### config.mk
export PLATFORM = ihp-sg13g2
export DESIGN_NAME = reg_file16_flat
export DESIGN_NICKNAME = d
export VERILOG_FILES = /design/src/rtl/reg_file16_pkg.sv /design/src/rtl/reg_file16_if.sv /design/src/rtl/reg_file16_mux16_1.sv /design/src/rtl/reg_file16_scoreboard.sv /design/src/rtl/reg_file16.sv /design/src/flat_wrapper.sv
export SDC_FILE = /design/constraint.sdc
export NUM_CORES = 1
export LEC_CHECK = 0
export BUFFER_PORTS_ARGS = -buffer_cell sg13g2_buf_2
export CAP_MARGIN = 10
export CELL_PAD_IN_SITES_DETAIL_PLACEMENT = 0
export CELL_PAD_IN_SITES_GLOBAL_PLACEMENT = 1
export CORE_MARGIN = 18
export CORE_UTILIZATION = 47
export CTS_CLUSTER_DIAMETER = 80
export DETAILED_ROUTE_END_ITERATION = 10
export GPL_TIMING_DRIVEN = 0
export MAX_ROUTING_LAYER = Metal4
export PLACE_DENSITY = 0.85
export SYNTH_ARGS = -nofsm -noshare
export SYNTH_HDL_FRONTEND = slang
export SYNTH_SLANG_ARGS = --single-unit
### constraint.sdc
create_clock -name clk -period 1.2 [get_ports clk]
set_input_delay 0.18 -clock clk [delete_from_list [all_inputs] [get_ports clk]]
set_output_delay 0.18 -clock clk [all_outputs]
set_load 0.02 [all_outputs]
### src/rtl/reg_file16_pkg.sv
// Shared definitions for the CR16 register file and the decoder.
// Contents: register geometry constants, the register-address type,
// register name constants R0..R15, and a 4->16 one-hot decode helper
// used for both the write-enable decode and the scoreboard set/clear masks.
package reg_file16_pkg;

  localparam int REG_W      = 16;
  localparam int REG_CNT    = 16;
  localparam int REG_ADDR_W = 4;

  typedef logic [REG_ADDR_W-1:0] reg_addr_t;

  localparam reg_addr_t R0  = 4'd0;
  localparam reg_addr_t R1  = 4'd1;
  localparam reg_addr_t R2  = 4'd2;
  localparam reg_addr_t R3  = 4'd3;
  localparam reg_addr_t R4  = 4'd4;
  localparam reg_addr_t R5  = 4'd5;
  localparam reg_addr_t R6  = 4'd6;
  localparam reg_addr_t R7  = 4'd7;
  localparam reg_addr_t R8  = 4'd8;
  localparam reg_addr_t R9  = 4'd9;
  localparam reg_addr_t R10 = 4'd10;
  localparam reg_addr_t R11 = 4'd11;
  localparam reg_addr_t R12 = 4'd12;
  localparam reg_addr_t R13 = 4'd13;
  localparam reg_addr_t R14 = 4'd14;
  localparam reg_addr_t R15 = 4'd15;

  // One-hot select of register 'addr', gated by 'en' (all zero when en=0).
  function automatic logic [REG_CNT-1:0] decode_onehot(input reg_addr_t addr,
                                                       input logic en);
    logic [REG_CNT-1:0] oh;
    oh = 16'h0001 << addr;
    if (en) begin
      return oh;
    end else begin
      return 16'h0000;
    end
  endfunction

endpackage

### src/rtl/reg_file16_if.sv
// Bus between decode/write-back (master) and the register file (slave).
// Signals: write-back port (wr_en/wr_addr/wr_data), two read ports
// (rd_addr_x -> rd_data_x), issue port (iss_en/iss_addr) and the scoreboard
// status outputs busy_a, busy_b, stall.
interface reg_file16_if;
  import reg_file16_pkg::*;

  logic             wr_en;
  reg_addr_t        wr_addr;
  logic [REG_W-1:0] wr_data;
  reg_addr_t        rd_addr_a;
  reg_addr_t        rd_addr_b;
  logic [REG_W-1:0] rd_data_a;
  logic [REG_W-1:0] rd_data_b;
  logic             iss_en;
  reg_addr_t        iss_addr;
  logic             busy_a;
  logic             busy_b;
  logic             stall;

  modport master (
    output wr_en, wr_addr, wr_data, rd_addr_a, rd_addr_b, iss_en, iss_addr,
    input  rd_data_a, rd_data_b, busy_a, busy_b, stall
  );

  modport slave (
    input  wr_en, wr_addr, wr_data, rd_addr_a, rd_addr_b, iss_en, iss_addr,
    output rd_data_a, rd_data_b, busy_a, busy_b, stall
  );

endinterface

### src/rtl/reg_file16_mux16_1.sv
// Single-bit 16:1 read selector; one instance per data bit per read port.
// Ports: d (bit i of all 16 registers), sel (register address), y (selected bit).
module reg_file16_mux16_1
  import reg_file16_pkg::*;
(
  input  logic [REG_CNT-1:0] d,
  input  reg_addr_t          sel,
  output logic               y
);

  assign y = d[sel];

endmodule

### src/rtl/reg_file16_scoreboard.sv
// Per-register pending scoreboard for in-flight multi-cycle (load) ops.
// Ports: clk, rst_n (sync, active-low), write-back strobe/address (clears),
// issue strobe/address (sets), read addresses, and busy_a/busy_b/stall.
// A write to a register in the same cycle as an issue to it leaves the bit
// set: the new issue is younger than the retiring write.
module reg_file16_scoreboard
  import reg_file16_pkg::*;
#(
  parameter int BYPASS = 1
) (
  input  logic      clk,
  input  logic      rst_n,
  input  logic      wr_en,
  input  reg_addr_t wr_addr,
  input  logic      iss_en,
  input  reg_addr_t iss_addr,
  input  reg_addr_t rd_addr_a,
  input  reg_addr_t rd_addr_b,
  output logic      busy_a,
  output logic      busy_b,
  output logic      stall
);

  localparam logic BYP = (BYPASS != 0);

  logic [REG_CNT-1:0] pending_r;
  logic [REG_CNT-1:0] set_s;
  logic [REG_CNT-1:0] clr_s;

  assign set_s = decode_onehot(iss_addr, iss_en);
  assign clr_s = decode_onehot(wr_addr, wr_en);

  // Pending bits: set has priority over clear; reset discards all in-flight state.
  always_ff @(posedge clk) begin
    if (!rst_n) begin
      pending_r <= {REG_CNT{1'b0}};
    end else begin
      pending_r <= set_s | (pending_r & ~clr_s);
    end
  end

  // Busy lookup; a same-cycle write to the read register is forwarded, so not busy.
  always_comb begin
    busy_a = pending_r[rd_addr_a];
    busy_b = pending_r[rd_addr_b];
    if (BYP && wr_en && (wr_addr == rd_addr_a)) begin
      busy_a = 1'b0;
    end else begin
      busy_a = pending_r[rd_addr_a];
    end
    if (BYP && wr_en && (wr_addr == rd_addr_b)) begin
      busy_b = 1'b0;
    end else begin
      busy_b = pending_r[rd_addr_b];
    end
    stall = busy_a | busy_b | (iss_en & pending_r[iss_addr]);
  end

endmodule

### src/rtl/reg_file16.sv
// 16 x 16-bit general-purpose register file for the CR16 datapath.
// Ports: clk, rst_n (sync, active-low), bus (reg_file16_if.slave) carrying
// one synchronous write port, two combinational read ports, the issue port
// and the scoreboard status (busy_a, busy_b, stall).
// All registers, including r0, are writable. With BYPASS=1 a read of the
// register being written this cycle returns wr_data.
module reg_file16
  import reg_file16_pkg::*;
#(
  parameter int WIDTH  = REG_W,
  parameter int BYPASS = 1
) (
  input  logic         clk,
  input  logic         rst_n,
  reg_file16_if.slave  bus
);

  localparam logic BYP = (BYPASS != 0);

  logic [WIDTH-1:0]   regs_r [REG_CNT];
  logic [REG_CNT-1:0] wr_sel_s;
  logic [REG_CNT-1:0] col_s  [WIDTH];
  logic [WIDTH-1:0]   mux_a_s;
  logic [WIDTH-1:0]   mux_b_s;

  assign wr_sel_s = decode_onehot(bus.wr_addr, bus.wr_en);

  // Register array: reset clears everything and overrides a same-edge write.
  always_ff @(posedge clk) begin
    if (!rst_n) begin
      for (int r = 0; r < REG_CNT; r++) begin
        regs_r[r] <= {WIDTH{1'b0}};
      end
    end else begin
      for (int r = 0; r < REG_CNT; r++) begin
        if (wr_sel_s[r]) begin
          regs_r[r] <= bus.wr_data;
        end
      end
    end
  end

  // Bit-column slicing: column b holds bit b of every register.
  for (genvar b = 0; b < WIDTH; b++) begin : g_bit
    for (genvar r = 0; r < REG_CNT; r++) begin : g_reg
      assign col_s[b][r] = regs_r[r][b];
    end

    reg_file16_mux16_1 u_mux_a (
      .d   (col_s[b]),
      .sel (bus.rd_addr_a),
      .y   (mux_a_s[b])
    );

    reg_file16_mux16_1 u_mux_b (
      .d   (col_s[b]),
      .sel (bus.rd_addr_b),
      .y   (mux_b_s[b])
    );
  end

  // Write-to-read forwarding after the selectors.
  always_comb begin
    if (BYP && bus.wr_en && (bus.wr_addr == bus.rd_addr_a)) begin
      bus.rd_data_a = bus.wr_data;
    end else begin
      bus.rd_data_a = mux_a_s;
    end
    if (BYP && bus.wr_en && (bus.wr_addr == bus.rd_addr_b)) begin
      bus.rd_data_b = bus.wr_data;
    end else begin
      bus.rd_data_b = mux_b_s;
    end
  end

  reg_file16_scoreboard #(
    .BYPASS (BYPASS)
  ) u_scoreboard (
    .clk       (clk),
    .rst_n     (rst_n),
    .wr_en     (bus.wr_en),
    .wr_addr   (bus.wr_addr),
    .iss_en    (bus.iss_en),
    .iss_addr  (bus.iss_addr),
    .rd_addr_a (bus.rd_addr_a),
    .rd_addr_b (bus.rd_addr_b),
    .busy_a    (bus.busy_a),
    .busy_b    (bus.busy_b),
    .stall     (bus.stall)
  );

endmodule
### src/flat_wrapper.sv
// flat-port wrapper written by rule: the top's interface ports become plain ports
module reg_file16_flat import reg_file16_pkg::*;
#(
  parameter int WIDTH  = REG_W,
  parameter int BYPASS = 1
)
  (clk, rst_n, bus_wr_en, bus_wr_addr, bus_wr_data, bus_rd_addr_a, bus_rd_addr_b, bus_iss_en, bus_iss_addr, bus_rd_data_a, bus_rd_data_b, bus_busy_a, bus_busy_b, bus_stall);
  reg_file16_if bus_i ();
  input  logic clk;
  input  logic rst_n;
  input wire logic [$bits(bus_i.wr_en)-1:0] bus_wr_en;
  input wire logic [$bits(bus_i.wr_addr)-1:0] bus_wr_addr;
  input wire logic [$bits(bus_i.wr_data)-1:0] bus_wr_data;
  input wire logic [$bits(bus_i.rd_addr_a)-1:0] bus_rd_addr_a;
  input wire logic [$bits(bus_i.rd_addr_b)-1:0] bus_rd_addr_b;
  input wire logic [$bits(bus_i.iss_en)-1:0] bus_iss_en;
  input wire logic [$bits(bus_i.iss_addr)-1:0] bus_iss_addr;
  output wire logic [$bits(bus_i.rd_data_a)-1:0] bus_rd_data_a;
  output wire logic [$bits(bus_i.rd_data_b)-1:0] bus_rd_data_b;
  output wire logic [$bits(bus_i.busy_a)-1:0] bus_busy_a;
  output wire logic [$bits(bus_i.busy_b)-1:0] bus_busy_b;
  output wire logic [$bits(bus_i.stall)-1:0] bus_stall;
  assign bus_i.wr_en = bus_wr_en;
  assign bus_i.wr_addr = bus_wr_addr;
  assign bus_i.wr_data = bus_wr_data;
  assign bus_i.rd_addr_a = bus_rd_addr_a;
  assign bus_i.rd_addr_b = bus_rd_addr_b;
  assign bus_i.iss_en = bus_iss_en;
  assign bus_i.iss_addr = bus_iss_addr;
  assign bus_rd_data_a = bus_i.rd_data_a;
  assign bus_rd_data_b = bus_i.rd_data_b;
  assign bus_busy_a = bus_i.busy_a;
  assign bus_busy_b = bus_i.busy_b;
  assign bus_stall = bus_i.stall;
  reg_file16 #(.WIDTH(WIDTH), .BYPASS(BYPASS)) u_core (.clk(clk), .rst_n(rst_n), .bus(bus_i));
endmodule
==> results of run 1 <==
[sequential cells by signal, summed over array words and instances (netlist names)]
signal / count
u_core.regs_r: 256
u_core.u_scoreboard.pending_r: 16
[layer usage]
layer,GRT usage,part of all wire,up-vias
Metal5,-,0,-
Metal4,0.00824,0.043,0
Metal3,0.190,0.44,354
Metal2,0.291,0.52,5724
Metal1,-,-,5766
[power breakdown]
group,switching (W),internal (W)
clock,0.00292,0.00550
combinational,0.00106,0.00150
sequential,0.0000609,0.0124
[synthesized netlist by cell type (2+ instances only)]
| cell | n | share of area |
|---|---|---|
| sg13g2_buf_1 | 41 | 0.0095 |
| sg13g2_buf_2 | 23 | 0.0066 |
| sg13g2_nand3_1 | 8 | 0.0023 |
| sg13g2_a22oi_1 | 2 | 0.00069 |
| sg13g2_buf_16 | 16 | 0.023 |
| sg13g2_mux2_1 | 288 | 0.17 |
| sg13g2_nor2b_1 | 4 | 0.0012 |
| sg13g2_nand2_1 | 31 | 0.0072 |
| sg13g2_nand2b_2 | 3 | 0.0014 |
| sg13g2_buf_4 | 15 | 0.0069 |
| sg13g2_dfrbpq_1 | 272 | 0.42 |
| sg13g2_buf_8 | 58 | 0.044 |
| sg13g2_nand3b_1 | 2 | 0.00081 |
| sg13g2_xnor2_1 | 8 | 0.0037 |
| sg13g2_nor2_2 | 11 | 0.0038 |
| sg13g2_mux4_1 | 174 | 0.21 |
| sg13g2_nor3_2 | 10 | 0.0052 |
| sg13g2_nor2_1 | 2 | 0.00046 |
| sg13g2_and2_1 | 257 | 0.074 |
| sg13g2_inv_1 | 5 | 0.00087 |
| sg13g2_o21ai_1 | 18 | 0.0052 |
[worst max-delay path: cells and delay by family]
kind / cells / cell delay, ps
buffers and inverters: 4 / 400
muxes: 3 / 670
[cell families after synthesis]
group,share of synthesized area
multiplexers,0.377
AND/OR/NAND/NOR,0.0976
flip-flops,0.424
buffers and inverters,0.0906
AO/OA/AOI/OAI,0.00629
XOR/XNOR,0.00370
other,0.000231
[worst max-delay path by stage]
stage | startpoint | to | slack (ps)
floorplan | bus_rd_addr_a[2] | bus_rd_data_a[5] | 2
global placement | bus_rd_addr_b[0] | bus_rd_data_b[7] | -350
detailed placement | bus_rd_addr_b[2] | bus_rd_data_b[9] | -1200
CTS | bus_rd_addr_a[2] | bus_rd_data_a[9] | -270
global route | u_core.regs_r[0][180]$_DFFE_PP_ | bus_rd_data_a[4] | -300
finish | bus_rd_addr_b[2] | bus_rd_data_b[5] | -240
[cell type report]
class,instances,share of cell area
Clock buffer,50,0.0520
Clock inverter,2,0.000318
Sequential cell,272,0.337
Tie cell,272,0.0495
Buffer,153,0.0840
Timing Repair Buffer,221,0.0936
Multi-Input combinational cell,821,0.383
Inverter,5,0.000682
[timing repair]
item	CTS	global route
setup endpoints to repair	189	136
pin swaps	7	9
setup buffers	40	25
endpoints found under the hold margin	0	0
resized for setup	272	74
[through the flow]
step / hold slack [ps] / area (µm²) / setup WS [ps] / utilization / TNS, ps
finish: 129 / 39900 / -243 / 0.601 / -7160
global route: 90.7 / 39900 / -304 / 0.601 / -9280
CTS: 103 / 39200 / -268 / 0.590 / -7830
detailed placement: 319 / 34600 / -1200 / 0.521 / -126910
global placement: 315 / 33700 / -354 / 0.508 / -9540
floorplan: 290 / 33400 / 1.64 / - / 0
==> flow_metrics.env, run 1 <==
export IMPL_grt_antenna_before_repair=0
export IMPL_maxcap_viol_count=0
export IMPL_final_critical_period_ps=1440
export IMPL_final_min_period_over_clock_period=1.20
export IMPL_sequential_cell_area_um2=13400
export IMPL_drt_antenna_violating_nets=0
export IMPL_critical_path_peak_fanout=8
export IMPL_tritoncts_num_buffers=44
export IMPL_dp_hpwl_um=63100
export IMPL_initial_core_util=0.473
export IMPL_end_point_of_the_most_critical_hold_path="u_core.regs_r[0][168]$_DFFE_PP_"
export IMPL_cp_data_required_time_ps=1020
export IMPL_cts_root_buffer="sg13g2_buf_8"
export IMPL_grt_overflow=0
export IMPL_tightest_slew_ps=313
export IMPL_timing_critical_path_cells="buf_16 > buf_4 > buf_8 > mux4_1 > mux4_1 > mux2_2 > buf_8"
export IMPL_power_density_nw_per_um2=589
export IMPL_clock_skew_ps=0
export IMPL_rr_worst_depth=2
export IMPL_place_gp_congestion=0.574
export IMPL_crit_path_max_incr_delay_ps=270
export IMPL_final_hold_viol_count=0
export IMPL_height_of_the_die_um=295
export IMPL_routed_via_density=6.59
export IMPL_synthesis_instances=1252
export IMPL_synth_seq_area_share=0.424
export IMPL_ios=71
export IMPL_drive_gt1_frac=0.221
export IMPL_power_w=0.0235
export IMPL_yosys_most_used_dff="sg13g2_dfrbpq_1"
export IMPL_layout_area_overhead_vs_synth_pct=27.0
export IMPL_reg2reg_to="u_core.regs_r[0][112]$_SDFFCE_PN0P_"
export IMPL_detail_route_wirelength_metal2_um=41600
export IMPL_cts_num_sinks=272
export IMPL_dr_first_iter_drc_count=783
export IMPL_critical_path_endpoint_type="output port"
export IMPL_insertedDiodeCount=0
export IMPL_well_tap_count=0
export IMPL_max_clock_path_buffers=3
export IMPL_num_rows=68
export IMPL_drc=0
export IMPL_min_from="bus_wr_data[8]"
export IMPL_worst_endpoint_arrival_ps=1260
export IMPL_outcome="finished, violations left"
export IMPL_htree_levels=3
export IMPL_route_final_wire_length_um=80200
export IMPL_layout_common_cells="sg13g2_tiehi (272), sg13g2_mux2_1 (269), sg13g2_and2_1 (257), sg13g2_dfrbpq_1 (210), sg13g2_mux4_1 (174)"
export IMPL_grt_setup_unrepaired="true"
export IMPL_achievable_frequency_ghz=0.693
export IMPL_place_inst=1681
export IMPL_drt_pre_antenna_iters=4
export IMPL_max_vdd_ir_drop_mv=7.24
export IMPL_fin_ws_ps=-243
export IMPL_avgRoutedWirePerCell_um=44.7
export IMPL_grt_first_pass_wirelength_um=113000
export IMPL_average_instance_area_after_synthesis_um2=25.1
export IMPL_filler_cell_count=3108
export IMPL_area_of_combinational_cells_with_multiple_inputs_um2=15300
export IMPL_port_buffer_count=37
export IMPL_design_die_area_um2=86700
export IMPL_finalNetCount=1826
export IMPL_core_region_area_um2=66400
export IMPL_start_to_end_type_of_the_worst_setup_path="input port to output port"
export IMPL_pins_over_their_fanout_limit=0
export IMPL_grt_use_total=0.165
export IMPL_via_count=11800
export IMPL_chipWidth_um=295
export IMPL_slew_headroom=0.875
export IMPL_synth_ff_latch_count=272
export IMPL_failed_checks="setup timing"
export IMPL_crit_path_start_kind="input port"
export IMPL_final_setup_viol_count=35
export IMPL_slew_violations=0
export IMPL_worstHoldPathCells=3
export IMPL_netlist_area_um2=31400
export IMPL_cts_reportedPaths_clkPinSlew_ps=30
export IMPL_total_leakage_power_nw=2030
export IMPL_synthDistinctLibCells=25
export IMPL_yosys_warnings=1
export IMPL_grt_start_max_net_pins=9
export IMPL_postCtsHoldBufs=0
export IMPL_final_common_cell="sg13g2_tiehi"
export IMPL_total_length_of_routed_metal3_wires_um=35200
export IMPL_finish_cell_count_without_fillers=1796
export IMPL_hold_path_class="input port to flip-flop"
export IMPL_number_of_global_route_vias_before_repair=12500
export IMPL_route_metal4_wl_um=3440
export IMPL_clk_insertion_delay_late_ps=300
export IMPL_cts_tree="built"
export IMPL_regToRegSetupSlack_ps=620
export IMPL_r2r_start="u_core.regs_r[0][112]$_SDFFCE_PN0P_"
export IMPL_cp_slowest_cell="sg13g2_mux4_1"
Note: power is estimated with default switching activity, not from simulation.
==> run 2, diff against run 1 <==
--- a/config.mk
+++ b/config.mk
@@ -16,6 +16,7 @@
 export GPL_TIMING_DRIVEN = 0
 export MAX_ROUTING_LAYER = Metal4
 export PLACE_DENSITY = 0.85
+export RECOVER_POWER = 25
 export SYNTH_ARGS = -nofsm -noshare
 export SYNTH_HDL_FRONTEND = slang
 export SYNTH_SLANG_ARGS = --single-unit
==> run 2 against run 1 <==
Non-clock buffer count stayed put; clock power hardly changed; register-to-register slack hardly changed; count of clock-buffer cells in the layout stayed put; the flow still finishes with violations (setup timing); cell area is 0.69% lower; first-iteration DRC count is 4.5% lower; critical path depth stayed put; combinational power hardly changed; largest power group unchanged; sequential power hardly changed.
==> flow_metrics.env, run 2 (synthesis gave the netlist of run 1 again) <==
export IMPL_detail_route_wirelength_metal2_um=41900
export IMPL_worst_path_dominant_cell_family="multiplexers"
export IMPL_leading_registers_by_flop_count="u_core.regs_r: 256 flops, u_core.u_scoreboard.pending_r: 16 flops"
export IMPL_reg2reg_to="u_core.regs_r[0][112]$_SDFFCE_PN0P_"
export IMPL_layout_area_overhead_vs_synth_pct=26.1
export IMPL_timing_critical_path_cells="buf_16 > buf_16 > buf_1 > mux4_1 > mux4_1 > mux2_2 > buf_8"
export IMPL_core_region_area_um2=66400
export IMPL_rr_worst_depth=2
export IMPL_critical_path_peak_fanout=6
export IMPL_placement_setup_worst_slack_ps=-1200
export IMPL_htree_levels=3
export IMPL_drt_pre_antenna_iters=4
export IMPL_cts_tree="built"
export IMPL_max_clock_path_buffers=3
export IMPL_grt_setup_unrepaired="true"
export IMPL_cp_data_required_time_ps=1020
export IMPL_crit_path_start_kind="input port"
export IMPL_chipWidth_um=295
export IMPL_drc=0
export IMPL_final_hold_viol_count=0
export IMPL_number_of_global_route_vias_before_repair=12500
export IMPL_pwr_share_clk=0.359
export IMPL_tritoncts_num_buffers=44
export IMPL_area_of_combinational_cells_with_multiple_inputs_um2=15300
export IMPL_sequential_cell_area_um2=13400
export IMPL_largest_reg_flops=256
export IMPL_dp_hpwl_um=63100
export IMPL_clk_insertion_delay_late_ps=310
export IMPL_layout_common_cells="sg13g2_tiehi (272), sg13g2_mux2_1 (269), sg13g2_and2_1 (257), sg13g2_dfrbpq_1 (210), sg13g2_mux4_1 (174)"
export IMPL_route_final_wire_length_um=80300
export IMPL_drt_antenna_violating_nets=0
export IMPL_num_rows=68
export IMPL_drive_gt1_frac=0.212
export IMPL_initial_core_util=0.473
export IMPL_worstSetupEndpoint="bus_rd_data_b[14]"
export IMPL_insertedDiodeCount=0
export IMPL_regToRegSetupSlack_ps=610
export IMPL_maxcap_viol_count=0
export IMPL_postCtsHoldBufs=0
export IMPL_p_sw_w=0.00403
export IMPL_power_density_nw_per_um2=592
export IMPL_cts_root_buffer="sg13g2_buf_8"
export IMPL_grt_start_max_net_pins=9
export IMPL_filler_cell_count=3132
export IMPL_total_leakage_power_nw=2040
export IMPL_cell_internal_pwr_w=0.0194
export IMPL_worst_endpoint_arrival_ps=1260
export IMPL_grt_use_total=0.165
export IMPL_hold_path_class="input port to flip-flop"
export IMPL_critical_path_endpoint_type="output port"
export IMPL_failed_checks="setup timing"
export IMPL_cp_slowest_cell="sg13g2_mux4_1"
export IMPL_via_count=11800
export IMPL_grt_first_pass_wirelength_um=113000
export IMPL_switch_share=0.172
export IMPL_final_hold_worst_slack_ps=132
export IMPL_finalNetCount=1826
export IMPL_worstPathBufferInverterCount=4
export IMPL_height_of_the_die_um=295
export IMPL_pins_over_their_fanout_limit=0
export IMPL_grt_overflow=0
export IMPL_tightest_slew_ps=339
export IMPL_fin_ws_ps=-237
export IMPL_final_common_cell="sg13g2_tiehi"
export IMPL_r2r_start="u_core.regs_r[0][112]$_SDFFCE_PN0P_"
export IMPL_slew_violations=0
export IMPL_worst_setup_path_startpoint="bus_rd_addr_b[2]"
export IMPL_final_critical_period_ps=1440
export IMPL_final_min_period_over_clock_period=1.20
export IMPL_routed_via_density=6.58
export IMPL_pwr_share_comb=0.108
export IMPL_cts_num_sinks=272
export IMPL_clock_skew_ps=0
export IMPL_ios=71
export IMPL_design_die_area_um2=86700
export IMPL_crit_path_max_incr_delay_ps=300
export IMPL_slew_headroom=0.865
export IMPL_final_setup_viol_count=153
export IMPL_dr_first_iter_drc_count=748
export IMPL_well_tap_count=0
export IMPL_place_gp_congestion=0.574
export IMPL_port_buffer_count=37
export IMPL_power_share_sequential=0.533
export IMPL_outcome="finished, violations left"
export IMPL_largest_register="u_core.regs_r"
export IMPL_logic_depth_of_the_worst_setup_path_including_buffers=7
export IMPL_max_vdd_ir_drop_mv=7.23
export IMPL_start_to_end_type_of_the_worst_setup_path="input port to output port"
export IMPL_route_metal4_wl_um=3090
export IMPL_achievable_frequency_ghz=0.696
export IMPL_total_length_of_routed_metal3_wires_um=35200
export IMPL_cts_reportedPaths_clkPinSlew_ps=30
export IMPL_grt_antenna_before_repair=0
export IMPL_avgRoutedWirePerCell_um=44.7
run 2: stage by stage:
stage / TNS, ps / total power (W) / utilization / instances / area [µm²]
after floorplan: 0 / 0.0141 / - / 1523 / 33400
after global placement: -9540 / 0.0145 / 0.508 / 1560 / 33700
after detailed placement: -126910 / 0.0147 / 0.521 / 1681 / 34600
after CTS: -7830 / 0.0233 / 0.590 / 1772 / 39200
after global routing: -31790 / 0.0239 / 0.597 / 1796 / 39600
final: -21500 / 0.0235 / 0.597 / 1796 / 39600
run 2: timing repair:
action,in CTS,in global routing
pin swaps,7,9
setup buffers,40,25
setup endpoints to repair,189,136
gates resized for setup,272,74
gates cloned,0,0
run 2: worst reg2reg max path, stage delays in order, from the launching register on:
cell	delay, ps
sg13g2_dfrbpq_1	210
sg13g2_mux2_1	150
sg13g2_and2_1	110
run 2: cell type report:
| cell class | instances | area share |
|---|---|---|
| Buffer | 153 | 0.0792 |
| Clock buffer | 50 | 0.0523 |
| Clock inverter | 2 | 0.000321 |
| Inverter | 5 | 0.000687 |
| Multi-Input combinational cell | 821 | 0.385 |
| Sequential cell | 272 | 0.339 |
| Tie cell | 272 | 0.0498 |
| Timing Repair Buffer | 221 | 0.0933 |
run 2: how the worst min path moves through the flow:
stage | startpoint | to | slack [ps] | cells after the start
floorplan | u_core.u_scoreboard.pending_r[1]$_SDFF_PN0_ | u_core.u_scoreboard.pending_r[1]$_SDFF_PN0_ | 290 | 2
global placement | u_core.u_scoreboard.pending_r[2]$_SDFF_PN0_ | u_core.u_scoreboard.pending_r[2]$_SDFF_PN0_ | 310 | 2
detailed placement | u_core.u_scoreboard.pending_r[14]$_SDFF_PN0_ | u_core.u_scoreboard.pending_r[14]$_SDFF_PN0_ | 320 | 2
CTS | bus_wr_data[8] | u_core.regs_r[0][168]$_DFFE_PP_ | 100 | 3
global route | bus_wr_data[8] | u_core.regs_r[0][168]$_DFFE_PP_ | 90 | 3
finish | bus_wr_data[8] | u_core.regs_r[0][168]$_DFFE_PP_ | 130 | 3
run 2: power by group through the flow:
stage | Clock (W) | Combinational (W) | Sequential (W)
final | 0.00841 | 0.00254 | 0.0125
after global routing | 0.00872 | 0.00265 | 0.0125
after CTS | 0.00838 | 0.00245 | 0.0125
after detailed placement | 0 | 0.00211 | 0.0126
after global placement | 0 | 0.00194 | 0.0126
after floorplan | 0 | 0.00155 | 0.0126
run 2: layer usage:
layer	global-route usage	vias up	share of wire
Metal3	0.190	333	0.44
Metal1	-	5771	-
Metal4	0.00824	0	0.038
Metal5	-	-	0
Metal2	0.291	5711	0.52
